--- config.mk ---
export PLATFORM = asap7
export DESIGN_NAME = psum_path_stage_gen
export DESIGN_NICKNAME = d
export VERILOG_FILES = /design/src/rtl/psum_path_stage_gen_pkg.sv /design/src/rtl/psum_path_stage_gen_obuf.sv /design/src/rtl/psum_path_stage_gen.sv
export SDC_FILE = /design/constraint.sdc
export NUM_CORES = 1
export LEC_CHECK = 0
export ABC_AREA = 1
export BUFFER_PORTS_ARGS = -buffer_cell BUFx2_ASAP7_75t_R
export CAP_MARGIN = 10
export CORE_MARGIN = 0.75
export CORE_UTILIZATION = 35
export CORNER = BC
export CTS_BUF_LIST = BUFx4_ASAP7_75t_R
export CTS_CLUSTER_DIAMETER = 15
export DETAILED_ROUTE_END_ITERATION = 8
export PLACE_DENSITY = 0.58
export SYNTH_ARGS = -nofsm -noshare
export SYNTH_HDL_FRONTEND = slang
export SYNTH_HIERARCHICAL = 1
export SYNTH_MINIMUM_KEEP_SIZE = 0
export SYNTH_SLANG_ARGS = --single-unit
--- constraint.sdc ---
# times in ps, capacitances in fF
create_clock -name i_clk -period 400 [get_ports i_clk]
set_input_delay 80 -clock i_clk [delete_from_list [all_inputs] [get_ports i_clk]]
set_output_delay 80 -clock i_clk [all_outputs]
set_load 0.5 [all_outputs]
--- src/rtl/psum_path_stage_gen_pkg.sv ---
// -----------------------------------------------------------------------------
// psum_path_stage_gen_pkg
// Shared PE psum configuration: tag type, pass mode, FSM state encoding and
// the per-lane add used by ACCUM mode.
// -----------------------------------------------------------------------------
package psum_path_stage_gen_pkg;

    localparam int unsigned PSUM_TAGW = 8;

    typedef logic [PSUM_TAGW-1:0] psum_tag_t;

    typedef enum logic {
        MODE_MERGE = 1'b0,
        MODE_ACCUM = 1'b1
    } psum_mode_e;

    typedef enum logic [1:0] {
        ST_IDLE = 2'd0,
        ST_RUN  = 2'd1,
        ST_DONE = 2'd2
    } psum_state_e;

    // Adds two sign-extended lanes of width w. With sat set the result is
    // clamped to the signed w-bit range; otherwise the caller keeps the low
    // w bits, which wraps.
    function automatic logic signed [63:0] psum_lane_add(
        input logic signed [63:0] a,
        input logic signed [63:0] b,
        input int unsigned        w,
        input logic               sat
    );
        logic signed [64:0] s;
        logic signed [64:0] hi;
        logic signed [64:0] lo;
        s  = {a[63], a} + {b[63], b};
        hi = (65'sd1 <<< (w - 1)) - 65'sd1;
        lo = -(65'sd1 <<< (w - 1));
        if (sat && (s > hi)) begin
            return hi[63:0];
        end else if (sat && (s < lo)) begin
            return lo[63:0];
        end
        return s[63:0];
    endfunction

endpackage

--- src/rtl/psum_path_stage_gen_obuf.sv ---
// -----------------------------------------------------------------------------
// psum_obuf
// Synchronous FIFO decoupling the psum stage from the downstream POUT port.
//   clk, rst_n : clock, async active-low reset
//   flush      : empty the FIFO (dominates push/pop)
//   push, din  : write one entry (accepted when not full, or full with pop)
//   pop        : drop the head (ignored when empty)
//   dout       : head entry, zero when empty
//   count      : occupancy, empty
// No bypass: an entry pushed into an empty FIFO is visible the next cycle.
// -----------------------------------------------------------------------------
module psum_obuf #(
    parameter int DEPTH = 4,
    parameter int DW    = 8
) (
    input  logic                       clk,
    input  logic                       rst_n,
    input  logic                       flush,
    input  logic                       push,
    input  logic [DW-1:0]              din,
    input  logic                       pop,
    output logic [DW-1:0]              dout,
    output logic [$clog2(DEPTH+1)-1:0] count,
    output logic                       empty
);
    localparam int PW = $clog2(DEPTH);
    localparam int CW = $clog2(DEPTH+1);

    logic [DW-1:0] mem [DEPTH];
    logic [PW-1:0] wr_ptr;
    logic [PW-1:0] rd_ptr;
    logic          full;
    logic          do_push;
    logic          do_pop;

    assign empty   = (count == '0);
    assign full    = (count == CW'(DEPTH));
    assign do_pop  = pop && !empty && !flush;
    assign do_push = push && !flush && (!full || do_pop);
    assign dout    = empty ? '0 : mem[rd_ptr];

    always_ff @(posedge clk or negedge rst_n) begin
        if (!rst_n) begin
            wr_ptr <= '0;
            rd_ptr <= '0;
            count  <= '0;
        end else if (flush) begin
            wr_ptr <= '0;
            rd_ptr <= '0;
            count  <= '0;
        end else begin
            if (do_push) begin
                wr_ptr <= (wr_ptr == PW'(DEPTH-1)) ? '0 : wr_ptr + 1'b1;
            end
            if (do_pop) begin
                rd_ptr <= (rd_ptr == PW'(DEPTH-1)) ? '0 : rd_ptr + 1'b1;
            end
            count <= count + CW'(do_push) - CW'(do_pop);
        end
    end

    always_ff @(posedge clk) begin
        if (do_push) begin
            mem[wr_ptr] <= din;
        end
    end

endmodule

--- src/rtl/psum_path_stage_gen.sv ---
// -----------------------------------------------------------------------------
// psum_path_stage_gen
// Partial-sum path stage: reads PP entries in address order behind the SS
// writer, merges or accumulates them with LPE beats, and delivers results
// through an output FIFO on the POUT rdy/ack port.
//   i_start/i_mode/i_size/i_tag : start a pass (sampled in IDLE)
//   i_stall, i_abort            : freeze issue / flush and return to IDLE
//   o_busy, o_done              : pass status, one-cycle completion pulse
//   SS_rdy/SS_ack               : SS writer handshake (addresses 0..size-1)
//   o_pp_read/o_pp_raddr/i_pp_psum : PP read port, data one cycle later
//   LPE_rdy/LPE_ack/i_lpe_*     : left-PE beat input
//   POUT_rdy/POUT_ack/o_pout_*  : output FIFO head
//
//   state | meaning
//   ------+--------------------------------------------------------------
//   IDLE  | no pass; LPE beats pass straight through
//   RUN   | pass active; SS acks, PP reads, MERGE/ACCUM issue
//   DONE  | one cycle, o_done high, then back to IDLE
// -----------------------------------------------------------------------------
module psum_path_stage_gen
    import psum_path_stage_gen_pkg::*;
#(
    parameter int PEROW      = 4,
    parameter int PSUMDWD    = 16,
    parameter int ADDRW      = 6,
    parameter int TAGW       = 8,
    parameter int OBUF_DEPTH = 4,
    parameter int SAT        = 1
) (
    input  logic                     i_clk,
    input  logic                     i_rst_n,
    input  logic                     i_start,
    input  logic                     i_mode,
    input  logic [ADDRW:0]           i_size,
    input  logic [TAGW-1:0]          i_tag,
    input  logic                     i_stall,
    input  logic                     i_abort,
    output logic                     o_busy,
    output logic                     o_done,
    input  logic                     SS_rdy,
    output logic                     SS_ack,
    output logic                     o_pp_read,
    output logic [ADDRW-1:0]         o_pp_raddr,
    input  logic [PEROW*PSUMDWD-1:0] i_pp_psum,
    input  logic                     LPE_rdy,
    output logic                     LPE_ack,
    input  logic [PEROW*PSUMDWD-1:0] i_lpe_psum,
    input  logic [TAGW-1:0]          i_lpe_tag,
    output logic                     POUT_rdy,
    input  logic                     POUT_ack,
    output logic [PEROW*PSUMDWD-1:0] o_pout_psum,
    output logic [TAGW-1:0]          o_pout_tag
);
    localparam int DW = PEROW * PSUMDWD;
    localparam int CW = $clog2(OBUF_DEPTH+1);

    psum_state_e     state;
    psum_mode_e      mode_q;
    logic [ADDRW:0]  size_q;
    logic [TAGW-1:0] tag_q;
    logic [ADDRW:0]  ss_cnt;
    logic [ADDRW:0]  rd_idx;
    logic [ADDRW:0]  emit_cnt;
    logic            pp_pri;     // PP wins the next MERGE conflict

    // one-beat stage register between issue and FIFO push
    logic            st_vld;
    logic            st_pp;
    logic            st_acc;
    logic [DW-1:0]   st_data;
    logic [TAGW-1:0] st_tag;

    logic [CW-1:0]   fifo_cnt;
    logic            fifo_empty;
    logic            run;
    logic            credit;
    logic            pp_ok;
    logic            lpe_ok;
    logic            conflict;
    logic            issue_pp;
    logic            issue_lpe;
    logic            push;
    logic [DW-1:0]   acc_data;
    logic [DW-1:0]   push_data;

    assign run    = (state == ST_RUN);
    // In-flight beat is counted so a push one cycle later always has a slot.
    assign credit = (int'(fifo_cnt) + int'(st_vld)) < OBUF_DEPTH;
    assign pp_ok  = run && !i_stall && !i_abort && (rd_idx < ss_cnt) &&
                    (rd_idx < size_q) && credit;
    assign lpe_ok = LPE_rdy && credit && !i_stall && !i_abort;

    always_comb begin
        issue_pp  = 1'b0;
        issue_lpe = 1'b0;
        conflict  = 1'b0;
        if (run && (mode_q == MODE_ACCUM)) begin
            issue_pp  = pp_ok && LPE_rdy;
            issue_lpe = issue_pp;
        end else if (run) begin
            conflict  = pp_ok && lpe_ok;
            issue_pp  = pp_ok && (!lpe_ok || pp_pri);
            issue_lpe = lpe_ok && (!pp_ok || !pp_pri);
        end else begin
            issue_lpe = lpe_ok;
        end
    end

    assign o_pp_read  = issue_pp;
    assign o_pp_raddr = issue_pp ? rd_idx[ADDRW-1:0] : '0;
    assign LPE_ack    = issue_lpe;
    assign SS_ack     = run && !i_stall && !i_abort && (ss_cnt < size_q);
    assign o_busy     = (state != ST_IDLE);
    assign o_done     = (state == ST_DONE) && !i_abort;

    always_comb begin
        acc_data = '0;
        for (int l = 0; l < PEROW; l++) begin
            acc_data[l*PSUMDWD +: PSUMDWD] = PSUMDWD'(psum_lane_add(
                64'(signed'(i_pp_psum[l*PSUMDWD +: PSUMDWD])),
                64'(signed'(st_data[l*PSUMDWD +: PSUMDWD])),
                PSUMDWD, SAT != 0));
        end
    end

    assign push      = st_vld && !i_abort;
    assign push_data = st_pp ? (st_acc ? acc_data : i_pp_psum) : st_data;

    always_ff @(posedge i_clk or negedge i_rst_n) begin
        if (!i_rst_n) begin
            state    <= ST_IDLE;
            mode_q   <= MODE_MERGE;
            size_q   <= '0;
            tag_q    <= '0;
            ss_cnt   <= '0;
            rd_idx   <= '0;
            emit_cnt <= '0;
            pp_pri   <= 1'b1;
            st_vld   <= 1'b0;
            st_pp    <= 1'b0;
            st_acc   <= 1'b0;
            st_data  <= '0;
            st_tag   <= '0;
        end else if (i_abort) begin
            state    <= ST_IDLE;
            ss_cnt   <= '0;
            rd_idx   <= '0;
            emit_cnt <= '0;
            st_vld   <= 1'b0;
        end else begin
            case (state)
                ST_IDLE: begin
                    if (i_start) begin
                        mode_q <= psum_mode_e'(i_mode);
                        size_q <= i_size;
                        tag_q  <= i_tag;
                        state  <= (i_size == '0) ? ST_DONE : ST_RUN;
                    end
                end
                ST_RUN: begin
                    if ((emit_cnt == size_q) && !st_vld && fifo_empty) begin
                        state <= ST_DONE;
                    end
                end
                default: state <= ST_IDLE;
            endcase

            if (!run) begin
                ss_cnt   <= '0;
                rd_idx   <= '0;
                emit_cnt <= '0;
            end else begin
                if (SS_rdy && SS_ack) ss_cnt <= ss_cnt + 1'b1;
                if (issue_pp)         rd_idx <= rd_idx + 1'b1;
                if (push && st_pp)    emit_cnt <= emit_cnt + 1'b1;
            end

            if (conflict) pp_pri <= issue_lpe;

            st_vld <= issue_pp || issue_lpe;
            st_pp  <= issue_pp;
            st_acc <= issue_pp && issue_lpe;
            st_tag <= issue_pp ? tag_q : i_lpe_tag;
            if (issue_lpe) st_data <= i_lpe_psum;
        end
    end

    psum_obuf #(
        .DEPTH (OBUF_DEPTH),
        .DW    (DW + TAGW)
    ) u_obuf (
        .clk   (i_clk),
        .rst_n (i_rst_n),
        .flush (i_abort),
        .push  (push),
        .din   ({push_data, st_tag}),
        .pop   (POUT_ack),
        .dout  ({o_pout_psum, o_pout_tag}),
        .count (fifo_cnt),
        .empty (fifo_empty)
    );

    assign POUT_rdy = !fifo_empty;

endmodule

Word level (Yosys, flattened, before mapping)
Memory sizes are Yosys's and may differ from the RTL's.
Index checks and enable logic that the tools add are counted.
- bits in registers: 122
- memory bits (writable): 288
- input port bits: 160
- output and inout port bits: 84
- memories: 1
- add/sub/neg operators: 12
- $lt $le $gt $ge: 12
- equality and inequality tests: 11
- multiplexer cells: 55
- bitwise operators: 1
- reductions and logical operators: 47
- memory list (memory ; depth ; bits a word ; rd ports ; clocked after memory_dff ; write ports ; RTL line ; RTL):
    u_obuf.mem ; 4 ; 72 ; 1 ; 0 ; 1 ; psum_path_stage_gen_obuf.sv:29 ; logic [DW-1:0] mem [DEPTH];
- operators with widths (cell ; number):
    $mux W16 ; 12
    $mux W64 ; 2
    $mux W72 ; 1
    $add A16 B16 Y17 ; 4
    $gt A17 B16 Y1 const B ; 4
    $lt A17 B16 Y1 const B ; 4
    $mux W7 ; 9
    $logic_and A1 B1 Y1 ; 25
    $add A7 B1 Y7 const B ; 3
    $lt A7 B7 Y1 ; 3
    $mux W2 ; 10
    $mux W1 ; 17
    $ne A3 B2 Y1 const B ; 4
    $logic_not A1 Y1 ; 8
    $mux W8 ; 1
    $eq A7 B7 Y1 ; 1
    $logic_not A7 Y1 ; 1
    $eq A2 B2 Y1 const B ; 3
    $mux W6 ; 1
    $reduce_and A2 Y1 ; 3
    $reduce_bool A2 Y1 ; 3
    $add A2 B1 Y2 const B ; 2
    $add A3 B1 Y4 ; 1
    $logic_or A1 B1 Y1 ; 4
    12 further kinds ; 12

Depth between registers and ports, before layout
- depth in word-level cells: 13
- mapped depth: 19
- gate-level depth less buffers: 18

By module
Netlist, hierarchy kept.
- by module, submodules not included (module ; times used ; cells each ; area each (um^2) ; sequential area each (um^2)):
    psum_obuf ; 1 ; 1765 ; 210.943 ; 86.634
    psum_path_stage_gen ; 1 ; 1422 ; 172.190 ; 43.594

Worst setup path after synthesis
Ideal clock, no wire load.
- kind: input to register
- from: input i_pp_psum[56]
- to: memory u_obuf/mem[0][61] (netlist bit)
- library setup time: 14.4 ps
- arrival time: 395.4 ps
- required time: 385.6 ps
- setup slack: -9.8 ps
- stages: 16
- path buffers: 0
- cell sequence: XOR2x2 -> INVx1 -> AND2x2 -> AO21x1 -> NAND2x1 -> NAND3x1 -> OA21x2 -> OA22x2 -> FAx1 -> AND2x2 -> NOR2x1 -> AND2x2 -> NAND2x1 -> AOI22x1 -> INVx1 -> OAI21x1
- longest elaborated chain between the ends: 7
- elaborated cells between the ends (all ways): 9
- those cells by class: 1 x add/sub; 2 x order compare; 6 x mux
- RTL lines (element ; RTL line ; RTL):
    from (decl) ; psum_path_stage_gen.sv:44 ; input logic [PEROW*PSUMDWD-1:0] i_pp_psum,
    $add A16 B16 Y17 * ; psum_path_stage_gen_pkg.sv:35 ; s = {a[63], a} + {b[63], b};
    $lt A17 B16 Y1 ; psum_path_stage_gen_pkg.sv:40 ; end else if (sat && (s < lo)) begin
    $mux W1 ; psum_path_stage_gen_pkg.sv:40 ;
    $mux W1 ; psum_path_stage_gen_pkg.sv:38 ; if (sat && (s > hi)) begin
    $mux W16 * ; psum_path_stage_gen_pkg.sv:43 ; return s[63:0];
    $mux W64 * (2 in a row) ; psum_path_stage_gen.sv:127 ; assign push_data = st_pp ? (st_acc ? acc_data : i_pp_psum) : st_data;
    net push_data[53] ; psum_path_stage_gen.sv:84 ; logic [DW-1:0] push_data;
    to (decl) ; psum_path_stage_gen_obuf.sv:29 ;
The timed path passes the listed nets; every way through them passes the cells marked *.

Worst setup path in the final report
- from: register u_obuf.rd_ptr[0]
- to: output o_pout_psum[29]
- longest elaborated chain between the ends: 2
- RTL lines (element ; RTL line ; RTL):
    from (decl) ; psum_path_stage_gen_obuf.sv:31 ; logic [PW-1:0] rd_ptr;
    from (signal assigned) ; psum_path_stage_gen_obuf.sv:56 ; rd_ptr <= (rd_ptr == PW'(DEPTH-1)) ? '0 : rd_ptr + 1'b1;
    $mem_v2 Z4 W72 ; n/a ;
    $mux W72 ; psum_path_stage_gen_obuf.sv:40 ; assign dout = empty ? '0 : mem[rd_ptr];
    to (decl) ; psum_path_stage_gen.sv:51 ; output logic [PEROW*PSUMDWD-1:0] o_pout_psum,
Every way passes these cells.

==> summary.txt <==
POWER
--------------------------------------------------------------------------------------------------------
Power Dens Cells                                                                            16,800 nW/um2
Total power consumption of the routed design                                                   0.00728 W
Maximum ir drop on the vdd rail                                                                  4.67 mV
Pleak                                                                                             265 nW

CELLS AND AREA
--------------------------------------------------------------------------------------------------------
Layout Utilization                                                                                 39.8%
Share of layout cells above drive strength 1                                                       24.2%
Multi-input logic area                                                                           214 um2
Register cell area after layout                                                                  130 um2
Number of filler cells placed in the layout                                                        5,676
Antenna diode instance count                                                                           0
Layout overhead on the synthesized area                                                            13.0%
Number of nets in the final layout                                                                 3,833

FLOORPLAN
--------------------------------------------------------------------------------------------------------
Standard-cell row count                                                                              122
Top Ports                                                                                            244
Die boundary height                                                                              34.6 um
Starting utilization of the core area                                                              35.2%
Std-Cell Core Area                                                                              1090 um2
Die ar.                                                                                         1200 um2
Chip width                                                                                       34.6 um

YOSYS
--------------------------------------------------------------------------------------------------------
Warnings from Yosys                                                                                   33
Post-synthesis cell type count                                                                        40
Fraction of registers with async set/reset                                                         29.8%
Post-synthesis sequential area ratio                                                               34.0%
Ys flop type                                                                                DFFHQNx1_ASAP7_75t_R
Number of instances in the synthesized netlist                                                     3,187
Area of the mapped netlist                                                                       383 um2
Post-synthesis register bit count                                                                    410
Average footprint of a synthesized cell                                                        0.120 um2

CTS
--------------------------------------------------------------------------------------------------------
Number of levels in the clock H-tree                                                                   3
Root Buffer Master                                                                          BUFx4_ASAP7_75t_R
Clock sink total                                                                                     410
Post-CTS clock slew at the launch and capture registers of the worst setup and hold paths          13 ps
TritonCTS Buffers                                                                                     77
Longest Clk Path Bufs                                                                                  3
TritonCTS clock tree                                                                                done
Clock insertion delay at the later pin of the skew report                                          81 ps

CRITICAL PATH
--------------------------------------------------------------------------------------------------------
Nature of the critical path endpoint                                                        primary output
Crit start category                                                                             register
Worst path arrival time                                                                           310 ps
Crit path max fanout                                                                                  70
Critical Path RT                                                                                  320 ps
Crit Path Class                                                                             register to primary output

DETAILED ROUTING
--------------------------------------------------------------------------------------------------------
Drt initial violations                                                                               305
Count of TritonRoute iterations in the first routing pass                                              3
Routed Wire Length                                                                               9.48 mm
Overall via count from detail_route                                                                27.9k
Remaining antenna violation count                                                                      0
Total DRC errors in the routed layout                                                                  0
Routed vias/inst                                                                                    6.91
Routed wirelength normalized by instance count                                                   2.35 um

RUN
--------------------------------------------------------------------------------------------------------
Max-cap viol count                                                                                     0

STA
--------------------------------------------------------------------------------------------------------
Ratio of final minimum period to clock period                                                      97.6%
Post-route worst setup slack                                                                     9.51 ps
Hold Violations, Final                                                                                 0
Count of pins over their slew limit                                                                    0
Min Clock Period, post-route                                                                      390 ps
Setup violation total in the final timing report                                                       0
Final sum of negative setup slack                                                                   0 ps
Clock Skew                                                                                       5.69 ps
Max frequency                                                                                   2560 MHz
Headroom to the max-slew limit                                                                     28.4%
Transition time of the tightest slew-check pin                                                    229 ps

GLOBAL ROUTING
--------------------------------------------------------------------------------------------------------
Total global routing overflow                                                                          0
Largest net degree at the start of global routing                                                     77
Overall global routing resource usage                                                              9.50%
Vias in the first global route                                                                     25.8k
First-pass GRT wire length                                                                       14.2 mm

MIN PATH
--------------------------------------------------------------------------------------------------------
Class of the most critical hold timing path                                                 input port to register

PLACE
--------------------------------------------------------------------------------------------------------
Port Buffer Count                                                                                    243
Placed wire-length estimate after detailed placement                                             6.78 mm
Final estimated routing congestion in global placement                                             0.554
Worst setup timing slack at the placement stage                                                 -13.5 ps

RUN STATUS
--------------------------------------------------------------------------------------------------------
Result of the run                                                                           complete, no violations

## Yosys cell counts, types with 36 or more instances
master | instances | area, um2
INVx1_ASAP7_75t_R | 512 | 22.4
NAND2x1_ASAP7_75t_R | 506 | 44.3
AO21x1_ASAP7_75t_R | 434 | 38.0
OAI21x1_ASAP7_75t_R | 431 | 50.3
DFFHQNx1_ASAP7_75t_R | 288 | 84.0
NOR2x1_ASAP7_75t_R | 143 | 12.5
BUFx2_ASAP7_75t_R | 135 | 9.84
AOI21x1_ASAP7_75t_R | 134 | 15.6
DFFASRHQNx1_ASAP7_75t_R | 122 | 46.2
OA21x2_ASAP7_75t_R | 84 | 8.57
AND2x2_ASAP7_75t_R | 65 | 5.69
XOR2x2_ASAP7_75t_R | 59 | 9.46
AOI22x1_ASAP7_75t_R | 56 | 8.16
BUFx3_ASAP7_75t_R | 39 | 3.41
XNOR2x2_ASAP7_75t_R | 36 | 5.77
## registers in the layout, summed over array words and instances (netlist names)
register,count
size_q,7
st_pp,1
ss_cnt,7
rd_idx,7
mode_q,1
pp_pri,1
emit_cnt,7
u_obuf/mem,288
tag_q,8
u_obuf/count,3
st_vld,1
st_data,64
st_acc,1
st_tag,8
state,2
u_obuf/wr_ptr,2
u_obuf/rd_ptr,2
## worst max-delay path, stage by stage, from the launching register on
cell                     delay [ps]
DFFASRHQNx1_ASAP7_75t_R          45
BUFx3_ASAP7_75t_R                19
BUFx4_ASAP7_75t_R                38
AO21x1_ASAP7_75t_R               38
AO21x1_ASAP7_75t_R               18
AOI21x1_ASAP7_75t_R               8
BUFx2_ASAP7_75t_R                15
## per-stage QoR
| stage | instance area, um2 | instances | hold slack, ps |
|---|---|---|---|
| finish | 433 | 4028 | 9.39 |
| floorplan | 388 | 3307 | 36.7 |
| CTS | 431 | 4005 | 0.0160 |
| detailed placement | 414 | 3815 | 38.4 |
| global placement | 414 | 3815 | 38.1 |
| global route | 433 | 4028 | 0.379 |
## area by class of cell
class	count	share of cell area, %
repair buffers	466	8.92
flip-flops and latches	410	30.1
inverters	517	5.27
multi-input cells	2070	49.4
well taps	306	2.06
clock buffers	117	2.76
clock inverters	20	0.269
tie cells	122	1.23
## kinds of logic after synthesis
| logic type | Yosys count | synth area share [%] |
|---|---|---|
| buffers and inverters | 706 | 10.2 |
| XOR/XNOR | 96 | 4.02 |
| AO/OA/AOI/OAI | 1157 | 32.1 |
| flip-flops | 410 | 34.0 |
| other | 2 | 0.0228 |
| adder cells (fa/ha/maj) | 21 | 0.890 |
| AND/OR/NAND/NOR | 795 | 18.7 |
## placed cells by master, fill, tap and decap left out, drive strengths merged, types with 37 or more instances in the layout
cell type  Yosys  layout
AOI22         56      56
AO21         434     434
AND2          65      65
NAND2        512     512
OAI21        431     431
DFFASRHQN    122     122
DFFHQN       288     288
XOR2          59      59
XNOR2         37      37
OA21          84      84
TIEHI          2     122
NOR2         146     147
INV          517     537
BUF          189     583
AOI21        134     134
## routing by layer
metal | GRT usage (%) | share of wire [%] | wire [um] | up-vias
M1 | - | - | - | 11000
M2 | 23.4 | 43 | 4030 | 15300
M3 | 18.9 | 48 | 4530 | 1229
M4 | 1.92 | 7.1 | 673 | 253
M5 | 1.97 | 2.6 | 243 | 0
M6 | 0 | 0 | 0 | 0
M7 | 0 | 0 | 0 | -
## power by group
| part | switching [W] | total (W) | internal, W |
|---|---|---|---|
| combinational | 0.00202 | 0.00370 | 0.00169 |
| clock | 0.000611 | 0.00131 | 0.000703 |
| sequential | 0.000313 | 0.00226 | 0.00194 |
| total | 0.00294 | 0.00728 | 0.00433 |
## repair_timing
action | in CTS | in global routing
gates resized for setup | 1 | 8
cloned | 1 | 0
endpoints found under the setup margin | 18 | 32
hold buffers | 50 | 1
endpoints found under the hold margin | 50 | 1
pin swaps | 0 | 12
setup buffers | 2 | 22
## path summary, 6_finish.rpt
kind / from / end / slack, ps / cells past startpoint
max reg2reg: st_data[51] / u_obuf/mem[0][63] / 31 / 16
min in group asynchronous: i_rst_n / st_data[40] / 13 / 1
max: u_obuf/rd_ptr[0] / o_pout_psum[29] / 10 / 6
min reg2reg: st_data[15] / st_data[15] / 39 / 1
max in group asynchronous: i_rst_n / st_data[9] / 301 / 2
min: i_lpe_psum[22] / st_data[22] / 9 / 3
No activity file was read; power rests on OpenSTA's default activity.
